--- src/rtl/stream_serializer_if.sv ---
// Parallel-in valid/ready handshake plus the serial-out bundle of stream_serializer.
interface stream_serializer_if #(
  parameter int unsigned WIDTH = 8
) ();
  logic [WIDTH-1:0] par_in;
  logic             par_valid;
  logic             par_ready;
  logic             serial_out;
  logic             serial_valid;
  logic             frame_start;
  logic             busy;

  modport master (
    output par_in, par_valid,
    input  par_ready, serial_out, serial_valid, frame_start, busy
  );

  modport slave (
    input  par_in, par_valid,
    output par_ready, serial_out, serial_valid, frame_start, busy
  );
endinterface

--- src/rtl/stream_serializer.sv ---
// Double-buffered parallel-to-serial converter: a holding register feeds a shift
// register so consecutive words leave as one gap-free bit stream.
module stream_serializer #(
  parameter int unsigned WIDTH      = 8,
  parameter bit          MSB_FIRST  = 1'b0,
  parameter bit          IDLE_LEVEL = 1'b0
) (
  input  logic                clk,
  input  logic                reset,
  stream_serializer_if.slave  bus
);
  localparam int unsigned CW = (WIDTH > 1) ? $clog2(WIDTH) : 1;
  localparam logic [CW-1:0] LAST_CNT = CW'(WIDTH - 1);

  typedef enum logic {ST_IDLE, ST_SHIFT} state_t;

  state_t           state, state_nxt;
  logic [WIDTH-1:0] hold_reg, hold_nxt;
  logic [WIDTH-1:0] shift_reg, shift_nxt;
  logic [CW-1:0]    bit_cnt, bit_cnt_nxt;
  logic             hold_full, hold_full_nxt;
  logic             first, first_nxt;
  logic             active, last, take, accept;

  assign active = (state == ST_SHIFT);
  assign last   = active && (bit_cnt == LAST_CNT);
  // The held word moves into the shifter when the shifter is free or finishing.
  assign take   = hold_full && (!active || last);
  assign accept = bus.par_valid && bus.par_ready;

  assign bus.par_ready    = !reset && (!hold_full || take);
  assign bus.serial_out   = active ? (MSB_FIRST ? shift_reg[WIDTH-1] : shift_reg[0]) : IDLE_LEVEL;
  assign bus.serial_valid = active;
  assign bus.frame_start  = active && first;
  assign bus.busy         = active || hold_full;

  always_ff @(posedge clk) begin
    if (reset) begin
      state     <= ST_IDLE;
      hold_reg  <= '0;
      shift_reg <= '0;
      bit_cnt   <= '0;
      hold_full <= 1'b0;
      first     <= 1'b0;
    end else begin
      state     <= state_nxt;
      hold_reg  <= hold_nxt;
      shift_reg <= shift_nxt;
      bit_cnt   <= bit_cnt_nxt;
      hold_full <= hold_full_nxt;
      first     <= first_nxt;
    end
  end

  always_comb begin
    state_nxt     = state;
    hold_nxt      = hold_reg;
    shift_nxt     = shift_reg;
    bit_cnt_nxt   = bit_cnt;
    hold_full_nxt = hold_full;
    first_nxt     = first;

    if (take) begin
      state_nxt     = ST_SHIFT;
      shift_nxt     = hold_reg;
      bit_cnt_nxt   = '0;
      first_nxt     = 1'b1;
      hold_full_nxt = 1'b0;
    end else if (active && !last) begin
      bit_cnt_nxt = bit_cnt + CW'(1);
      shift_nxt   = MSB_FIRST ? (shift_reg << 1) : (shift_reg >> 1);
      first_nxt   = 1'b0;
    end else if (last) begin
      state_nxt   = ST_IDLE;
      bit_cnt_nxt = '0;
      first_nxt   = 1'b0;
    end

    // A refill on the same edge as a take keeps the holding register full.
    if (accept) begin
      hold_nxt      = bus.par_in;
      hold_full_nxt = 1'b1;
    end
  end
endmodule

--- src/flat_wrapper.sv ---
// flat-port wrapper written by rule: the top's interface ports become plain ports
module stream_serializer_flat 
#(
  parameter int unsigned WIDTH      = 8,
  parameter bit          MSB_FIRST  = 1'b0,
  parameter bit          IDLE_LEVEL = 1'b0
)
  (clk, reset, bus_par_in, bus_par_valid, bus_par_ready, bus_serial_out, bus_serial_valid, bus_frame_start, bus_busy);
  stream_serializer_if #(.WIDTH(WIDTH)) bus_i ();
  input  logic clk;
  input  logic reset;
  input wire logic [$bits(bus_i.par_in)-1:0] bus_par_in;
  input wire logic [$bits(bus_i.par_valid)-1:0] bus_par_valid;
  output wire logic [$bits(bus_i.par_ready)-1:0] bus_par_ready;
  output wire logic [$bits(bus_i.serial_out)-1:0] bus_serial_out;
  output wire logic [$bits(bus_i.serial_valid)-1:0] bus_serial_valid;
  output wire logic [$bits(bus_i.frame_start)-1:0] bus_frame_start;
  output wire logic [$bits(bus_i.busy)-1:0] bus_busy;
  assign bus_i.par_in = bus_par_in;
  assign bus_i.par_valid = bus_par_valid;
  assign bus_par_ready = bus_i.par_ready;
  assign bus_serial_out = bus_i.serial_out;
  assign bus_serial_valid = bus_i.serial_valid;
  assign bus_frame_start = bus_i.frame_start;
  assign bus_busy = bus_i.busy;
  stream_serializer #(.WIDTH(WIDTH), .MSB_FIRST(MSB_FIRST), .IDLE_LEVEL(IDLE_LEVEL)) u_core (.clk(clk), .reset(reset), .bus(bus_i));
endmodule
--- config.mk ---
export PLATFORM = ihp-sg13g2
export DESIGN_NAME = stream_serializer_flat
export DESIGN_NICKNAME = d
export VERILOG_FILES = /design/src/rtl/stream_serializer_if.sv /design/src/rtl/stream_serializer.sv /design/src/flat_wrapper.sv
export SDC_FILE = /design/constraint.sdc
export NUM_CORES = 1
export LEC_CHECK = 0
export BUFFER_PORTS_ARGS = -buffer_cell sg13g2_buf_2
export CAP_MARGIN = 10
export CORE_MARGIN = 25
export CORE_UTILIZATION = 51
export CTS_BUF_LIST = sg13g2_buf_16
export CTS_CLUSTER_SIZE = 8
export DETAILED_ROUTE_END_ITERATION = 8
export HOLD_SLACK_MARGIN = 0.12
export PLACE_DENSITY = 0.78
export SYNTH_ARGS = -nofsm -noshare
export SYNTH_HDL_FRONTEND = slang
export SYNTH_SLANG_ARGS = --single-unit
--- constraint.sdc ---
create_clock -name clk -period 0.9 [get_ports clk]
set_clock_uncertainty 0.1 [all_clocks]
set_input_delay 0.09 -clock clk [delete_from_list [all_inputs] [get_ports clk]]
set_output_delay 0.09 -clock clk [all_outputs]
set_load 0.005 [all_outputs]
--- ihp-sg13g2_excerpts/config.mk ---
# Excerpt of ihp-sg13g2/config.mk
# A value set with ?= is a default, which the design's own settings replace.
export DONT_USE_CELLS += \
sg13g2_lgcp_1 \
sg13g2_sighold \
sg13g2_slgcp_1 \
sg13g2_dfrbp_2
export MIN_ROUTING_LAYER    ?= Metal2
export MAX_ROUTING_LAYER    ?= Metal5
--- ihp-sg13g2_excerpts/tech.lef ---
# Excerpt of ihp-sg13g2/lef/sg13g2_tech.lef
LAYER Metal1
  TYPE ROUTING ;
  DIRECTION HORIZONTAL ;
  PITCH 0.42 ;
  WIDTH 0.16 ;
END Metal1
LAYER Metal2
  TYPE ROUTING ;
  DIRECTION VERTICAL ;
  PITCH 0.48 ;
  WIDTH 0.20 ;
END Metal2
LAYER Metal3
  TYPE ROUTING ;
  DIRECTION HORIZONTAL ;
  PITCH 0.42 ;
  WIDTH 0.20 ;
END Metal3
LAYER Metal4
  TYPE ROUTING ;
  DIRECTION VERTICAL ;
  PITCH 0.48 ;
  WIDTH 0.20 ;
END Metal4
LAYER Metal5
  TYPE ROUTING ;
  DIRECTION HORIZONTAL ;
  PITCH 0.42 ;
  WIDTH 0.20 ;
END Metal5
# Excerpt of ihp-sg13g2/lef/sg13g2_stdcell.lef
SITE CoreSite
  CLASS CORE ;
  SIZE 0.48 BY 3.78 ;
END CoreSite
--- ihp-sg13g2_excerpts/setRC.tcl ---
# Excerpt of ihp-sg13g2/setRC.tcl
# Resistance in kohm and capacitance in pF, per um of wire. Final timing uses extracted values instead.
set_layer_rc -layer Metal2 -resistance 2.53519E-03 -capacitance 1.69121E-04
set_layer_rc -layer Metal3 -resistance 1.54329E-03 -capacitance 1.82832E-04
set_layer_rc -layer Metal4 -resistance 6.31424E-04 -capacitance 1.66454E-04
set_layer_rc -layer Metal5 -resistance 6.84051E-04 -capacitance 8.57431E-05
set_wire_rc -signal -resistance 2.07259E-03 -capacitance 1.73072E-04
set_wire_rc -clock -resistance 2.48603E-03 -capacitance 1.44812E-04
--- ihp-sg13g2_excerpts/cells.lib ---
/* An excerpt, not the whole library; the values are those that the flow read. Cells: for some kinds
   of gate, the type with the most total area after synthesis. It also covers part of the worst
   setup path after layout. Some of that path's arcs have their delay table, with only the index
   points near the path's slews and loads. The other tables are samples, cut to their first index
   points. Other cells, attributes and tables are omitted. */
/* ihp-sg13g2/lib/sg13g2_stdcell_typ_1p20V_25C.lib */
library (sg13g2_stdcell_typ_1p20V_25C) {
  delay_model : table_lookup;
  capacitive_load_unit (1,pf);
  leakage_power_unit : "1pW";
  time_unit : "1ns";
  voltage_unit : "1V";
  input_threshold_pct_fall : 50;
  input_threshold_pct_rise : 50;
  nom_temperature : 25;
  nom_voltage : 1.2;
  output_threshold_pct_fall : 50;
  output_threshold_pct_rise : 50;
  slew_lower_threshold_pct_fall : 20;
  slew_lower_threshold_pct_rise : 20;
  slew_upper_threshold_pct_fall : 80;
  slew_upper_threshold_pct_rise : 80;
  operating_conditions (sg13g2_stdcell_typ_1p20V_25C) {
    process : 1;
    temperature : 25;
    voltage : 1.2;
  }
  lu_table_template (TIMING_DELAY_7x7ds1) {
    variable_1 : input_net_transition;
    variable_2 : total_output_net_capacitance;
  }
  power_lut_template (passive_POWER_7x1ds1) {
    variable_1 : input_transition_time;
  }
  cell (sg13g2_a21oi_1) {
    area : 9.072;
    pin (Y) {
      direction : "output";
      function : "!((A1*A2)+B1)";
      max_capacitance : 0.3;
      timing () {
        related_pin : "A2";
        timing_sense : negative_unate;
        timing_type : combinational;
        cell_rise (TIMING_DELAY_7x7ds1) {
          index_1 ("0.0186, 0.0966, 0.174");
          index_2 ("0.001, 0.0234");
          values ( \
            "0.0549455, 0.186451", \
            "0.0831245, 0.219637", \
            "0.100136, 0.247476" \
          );
        }
      }
    }
    pin (A1) {
      direction : "input";
      capacitance : 0.00301392;
    }
    pin (A2) {
      direction : "input";
      capacitance : 0.00304949;
    }
    pin (B1) {
      direction : "input";
      capacitance : 0.00287829;
    }
  }
  cell (sg13g2_buf_2) {
    area : 9.072;
    pin (X) {
      direction : "output";
      function : "A";
      max_capacitance : 0.6;
      timing () {
        related_pin : "A";
        timing_sense : positive_unate;
        timing_type : combinational;
        cell_fall (TIMING_DELAY_7x7ds1) {
          index_1 ("0.0186, 0.0966, 0.174");
          index_2 ("0.001, 0.0468");
          values ( \
            "0.0610477, 0.122568", \
            "0.0973287, 0.160149", \
            "0.121182, 0.185907" \
          );
        }
      }
    }
    pin (A) {
      direction : "input";
      capacitance : 0.00261926;
    }
  }
  cell (sg13g2_dfrbpq_1) {
    area : 48.9888;
    cell_leakage_power : 510.516;
    pin (Q) {
      direction : "output";
      function : "IQ";
      max_capacitance : 0.3;
    }
    pin (CLK) {
      direction : "input";
      capacitance : 0.00276968;
      internal_power () {
        rise_power (passive_POWER_7x1ds1) {
          index_1 ("0.0186, 0.0966, 0.174");
          values ( \
            "0.0110468, 0.0106605, 0.0106869" \
          );
        }
      }
    }
    pin (D) {
      direction : "input";
      capacitance : 0.00141962;
    }
    pin (RESET_B) {
      direction : "input";
      capacitance : 0.00508666;
    }
    ff (IQ,IQN) {
      clear : "RESET_B'";
      clocked_on : "CLK";
      next_state : "D";
    }
  }
  cell (sg13g2_dfrbpq_2) {
    area : 50.8032;
    pin (Q) {
      direction : "output";
      function : "IQ";
      max_capacitance : 0.6;
      timing () {
        related_pin : "CLK";
        timing_sense : non_unate;
        timing_type : rising_edge;
        cell_rise (TIMING_DELAY_7x7ds1) {
          index_1 ("0.0186, 0.0966");
          index_2 ("0.001, 0.0468");
          values ( \
            "0.167479, 0.239245", \
            "0.205028, 0.276785" \
          );
        }
      }
    }
    pin (CLK) {
      direction : "input";
      capacitance : 0.00277906;
    }
    pin (D) {
      direction : "input";
      capacitance : 0.00142328;
    }
    pin (RESET_B) {
      direction : "input";
      capacitance : 0.00513072;
    }
    ff (IQ,IQN) {
      clear : "RESET_B'";
      clocked_on : "CLK";
      next_state : "D";
    }
  }
  cell (sg13g2_mux2_1) {
    area : 18.144;
    cell_leakage_power : 246.339;
    pin (X) {
      direction : "output";
      function : "(!S*A0)+(S*A1)";
      max_capacitance : 0.3;
    }
    pin (A0) {
      direction : "input";
      capacitance : 0.00278055;
    }
    pin (A1) {
      direction : "input";
      capacitance : 0.00288461;
    }
    pin (S) {
      direction : "input";
      capacitance : 0.00505031;
    }
  }
  cell (sg13g2_nand3_1) {
    area : 9.072;
    pin (Y) {
      direction : "output";
      function : "!(A*B*C)";
      max_capacitance : 0.3;
      timing () {
        related_pin : "C";
        timing_sense : negative_unate;
        timing_type : combinational;
        cell_fall (TIMING_DELAY_7x7ds1) {
          index_1 ("0.0186, 0.0966");
          index_2 ("0.001, 0.0234, 0.039");
          values ( \
            "0.0571511, 0.192513, 0.285443", \
            "0.0828929, 0.223763, 0.317191" \
          );
        }
      }
    }
    pin (A) {
      direction : "input";
      capacitance : 0.00287977;
    }
    pin (B) {
      direction : "input";
      capacitance : 0.00300949;
    }
    pin (C) {
      direction : "input";
      capacitance : 0.00297917;
    }
  }
  cell (sg13g2_nand4_1) {
    area : 10.8864;
    cell_leakage_power : 91.5718;
    pin (Y) {
      direction : "output";
      function : "!(A*B*C*D)";
      max_capacitance : 0.3;
    }
    pin (A) {
      direction : "input";
      capacitance : 0.00287103;
    }
    pin (B) {
      direction : "input";
      capacitance : 0.00301034;
    }
    pin (C) {
      direction : "input";
      capacitance : 0.00302907;
    }
    pin (D) {
      direction : "input";
      capacitance : 0.00299934;
    }
  }
  cell (sg13g2_nor2b_1) {
    area : 9.072;
    cell_leakage_power : 130.258;
    pin (Y) {
      direction : "output";
      function : "!(A+!B_N)";
      max_capacitance : 0.3;
    }
    pin (A) {
      direction : "input";
      capacitance : 0.00292348;
    }
    pin (B_N) {
      direction : "input";
      capacitance : 0.00226593;
    }
  }
  cell (sg13g2_or2_1) {
    area : 9.072;
    pin (X) {
      direction : "output";
      function : "(A+B)";
      max_capacitance : 0.3;
      timing () {
        related_pin : "B";
        timing_sense : positive_unate;
        timing_type : combinational;
        cell_fall (TIMING_DELAY_7x7ds1) {
          index_1 ("0.0186, 0.0966");
          index_2 ("0.001, 0.0234, 0.039");
          values ( \
            "0.0860163, 0.150795, 0.186651", \
            "0.117977, 0.183621, 0.219802" \
          );
        }
      }
    }
    pin (A) {
      direction : "input";
      capacitance : 0.00246875;
    }
    pin (B) {
      direction : "input";
      capacitance : 0.00229712;
    }
  }
}
# Use of the excerpt's cells after synthesis
# synth_cell_usage
lib_cell	n	area_um2
dfrbpq_1	22	1077.8
mux2_1	17	308.4
nor2b_1	16	145.2
nand4_1	7	76.2
a21oi_1	7	63.5
buf_2	3	27.2
nand3_1	3	27.2
or2_1	2	18.1
other types (13)	41	341.1
all cells	118	2084.7

# Worst setup path after layout, arc by arc
# With extracted wires. A load is pins plus wire; the timer also models wire resistance, so a delay can differ from the table's value at that load.
# layout_launch
path_kind	register to register
launch_clk_at_ns	0.1316
# layout_arcs
lib_cell	pins	edges	wire_delay_in_ns	input_transition_ns	load_pF	arc_delay_ns
dfrbpq_2	CLK->Q	rise->rise	0.0000	0.0213	0.0083	0.1802
nand3_1	C->Y	rise->fall	0.0001	0.0318	0.0078	0.1031
buf_2	A->X	fall->fall	0.0001	0.0864	0.0144	0.1108
buf_2	A->X	fall->fall	0.0001	0.0357	0.0112	0.0828
buf_2	A->X	fall->fall	0.0001	0.0300	0.0141	0.0839
or2_1	B->X	fall->fall	0.0002	0.0339	0.0040	0.1011
a21oi_1	A2->Y	fall->rise	0.0000	0.0307	0.0021	0.0660
# layout_path_end
arrival_ns	0.8600
required_time_ns	0.8092
setup_slack_ns	-0.0507

==> results.cfg <==
[sta]
setup_viol_count_final = 19
maxClockFrequency_mhz = 1050
hold_viol = 0
slew_headroom_pct = 94.2
holdWs_ps = 126
rsz0062_at_grt = true
drv_fanout = 0
drv_slew = 0
tightest_slew_ps = 146
period_needed_ps = 951
setup_slack_ps = -50.7
post-route-period-util_pct = 106

[placement]
dp.cells = 163
hpwlAfterDp_um = 2700
post-place-ws_ps = -11.3
place_area_mm2 = 0.00248
port_buffers = 15
gp_congestion = 0.493

[finish]
nets = 189
area_growth_syn_to_layout_pct = 37.9
drive_above_1_share_pct = 22.3
fillers = 156
antenna_cells = 0
fin_cells = 179
design_area_mm2 = 0.00288

[synth]
synth.largest_area_cell = dfrbpq_1
synth-simple-area-share_pct = 20.4
synth_common_cells = dfrbpq_1 (22), mux2_1 (17), nor2b_1 (16)
synthMostInstantiatedCell = dfrbpq_1
synth_top_area_share_pct = 51.7
synth_compound_area_share_pct = 7.22
yosysSeqAreaShare_pct = 51.7
synth_comb_area_leader = simple AND/OR/NAND/NOR gates
yosys.cell_types.count = 21
synth_area_mm2 = 0.00208
synthCells = 118
ys.flop_type = dfrbpq_1
synthTopCellsByArea = dfrbpq_1 (52%), mux2_1 (15%), nor2b_1 (7.0%)
yosys_warnings = 1
synth_mux_area_share_pct = 14.8
synth_xor_area_share_pct = 0.696
synth.avg_cell_area_um2 = 17.7
yosys_register_bits = 22

[global_route]
gr-usage-all-layers_pct = 4.18
antenna_found_initial = 0
grt_pass1_vias = 965
grt.overflow.total = 0
grt_max_degree = 9
grt_pass1_wl_um = 5770

[critical_path]
cpPeakStageDelay_ps = 180
worst-path-buf-inv = 3
worstPathMaxFanout = 3
timing.critical_path.arrival_ps = 860
path_cells = nand3_1, buf_2, buf_2, buf_2, or2_1, a21oi_1
required_ps = 810
end_kind = flip-flop
worstSetupStartpointType = flip-flop
cpLargestDelayFamily = buffers and inverters
critPathKind = flip-flop to flip-flop
crit_top_cell = buf_2
critPathSlowestCell = dfrbpq_2

[power_and_ir_drop]
power_density_mw_per_mm2 = 944
p_leak_nw = 84.5
ir_drop_uv = 4730

[die]
die_area_mm2 = 0.0130
core-area_mm2 = 0.00383
pin_count = 16
die_y_um = 114
start_util_pct = 54.4
rows = 16
tap_cells = 0
dieWidth_um = 114

[clock_tree]
cts_sinks = 22
clockBufferDepth = 2
cts_tree = built
h-tree-depth = 2
cts_buffers = 5
root_buffer = buf_16
clkLatencyLatePin_ps = 130
path_clk_slew_ps = 20

[detailed_routing]
dr.first_iter.drc_count = 34
wirelength_um = 3500
vias = 935
wire_per_inst_um = 19.6
via_per_inst = 5.22
firstDrtPassIters = 4
drtAntennaViolNets = 0
drc = 0

[status]
status = complete, but fails checks
violations = setup timing

[job]
maxCapViolCount = 0

[hold_path]
hold_path.class = input pin to flip-flop
layer usage:
layer   global-route usage, %  up-vias  wire, um
Metal1                      -      517         -
Metal2                   10.7      397      1850
Metal3                   6.48       21      1530
Metal5                      0        -         0
Metal4                      0        0       126
area by class of cell:
class	instances	area (um2)	area share, %
tie	22	160	5.55
clock inverter	3	16.3	0.568
inverter	4	23.6	0.820
multi-input combinational	82	911	31.7
timing repair buffer	41	455	15.8
sequential	22	1080	37.7
clock buffer	5	227	7.89
final timing paths:
path	slack [ps]	cells past startpoint	endpoint	start
setup / recovery	-50	6	u_core.first	u_core.bit_cnt[2]
hold / removal	130	3	u_core.hold_reg[5]	bus_par_in[5]
setup reg to reg	-50	6	u_core.first	u_core.bit_cnt[2]
hold reg to reg	200	2	u_core.shift_reg[5]	u_core.shift_reg[6]
power by group:
part	switching, mW	total (mW)	internal (mW)
registers	0.0153	1.40	1.38
clock network	0.296	1.11	0.818
logic	0.0876	0.203	0.116
repair_timing:
item,in CTS,in global routing
pin swaps,7,4
endpoints found under the setup margin,9,20
hold buffers,5,0
setup buffers,2,1
hold endpoints to repair,5,0
resized for setup,5,5
worst reg2reg max path: cells and delay by family, from the launching register on:
kind / cells / stage delay, ps
AOI/OAI and AO/OA: 1 / 70
and+or+nand+nor: 2 / 200
DFF: 1 / 180
buffers and inverters: 3 / 270
kinds of logic after synthesis:
family                 after synthesis
other                                1
XOR/XNOR                             1
flip-flops                          22
buffers and inverters               13
AO/OA/AOI/OAI                       16
multiplexers                        17
AND/OR/NAND/NOR                     48
metrics by stage:
| stage | power (mW) | setup TNS, ps | util (%) |
|---|---|---|---|
| 2_1_floorplan | 1.53 | -429 | - |
| 3_3_place_gp | 1.59 | 0 | 64.7 |
| 3_5_place_dp | 1.59 | -29.4 | 64.7 |
| 4_1_cts | 2.73 | -467 | 74.2 |
| 5_1_grt | 2.79 | -1660 | 75.0 |
| 6_report | 2.72 | -608 | 75.0 |
placed cells by master, fill, tap and decap left out, drive strengths merged, types with 7 or more instances in the layout:
cell type  synthesis  layout
a21oi              8       8
nor2b             16      16
nand4              7       7
dfrbpq            22      22
nand2             10      10
buf                9      41
inv                4       7
tiehi              1      22
mux2              17      17
o21ai              8       8
Note: power is estimated with default switching activity, not from simulation.
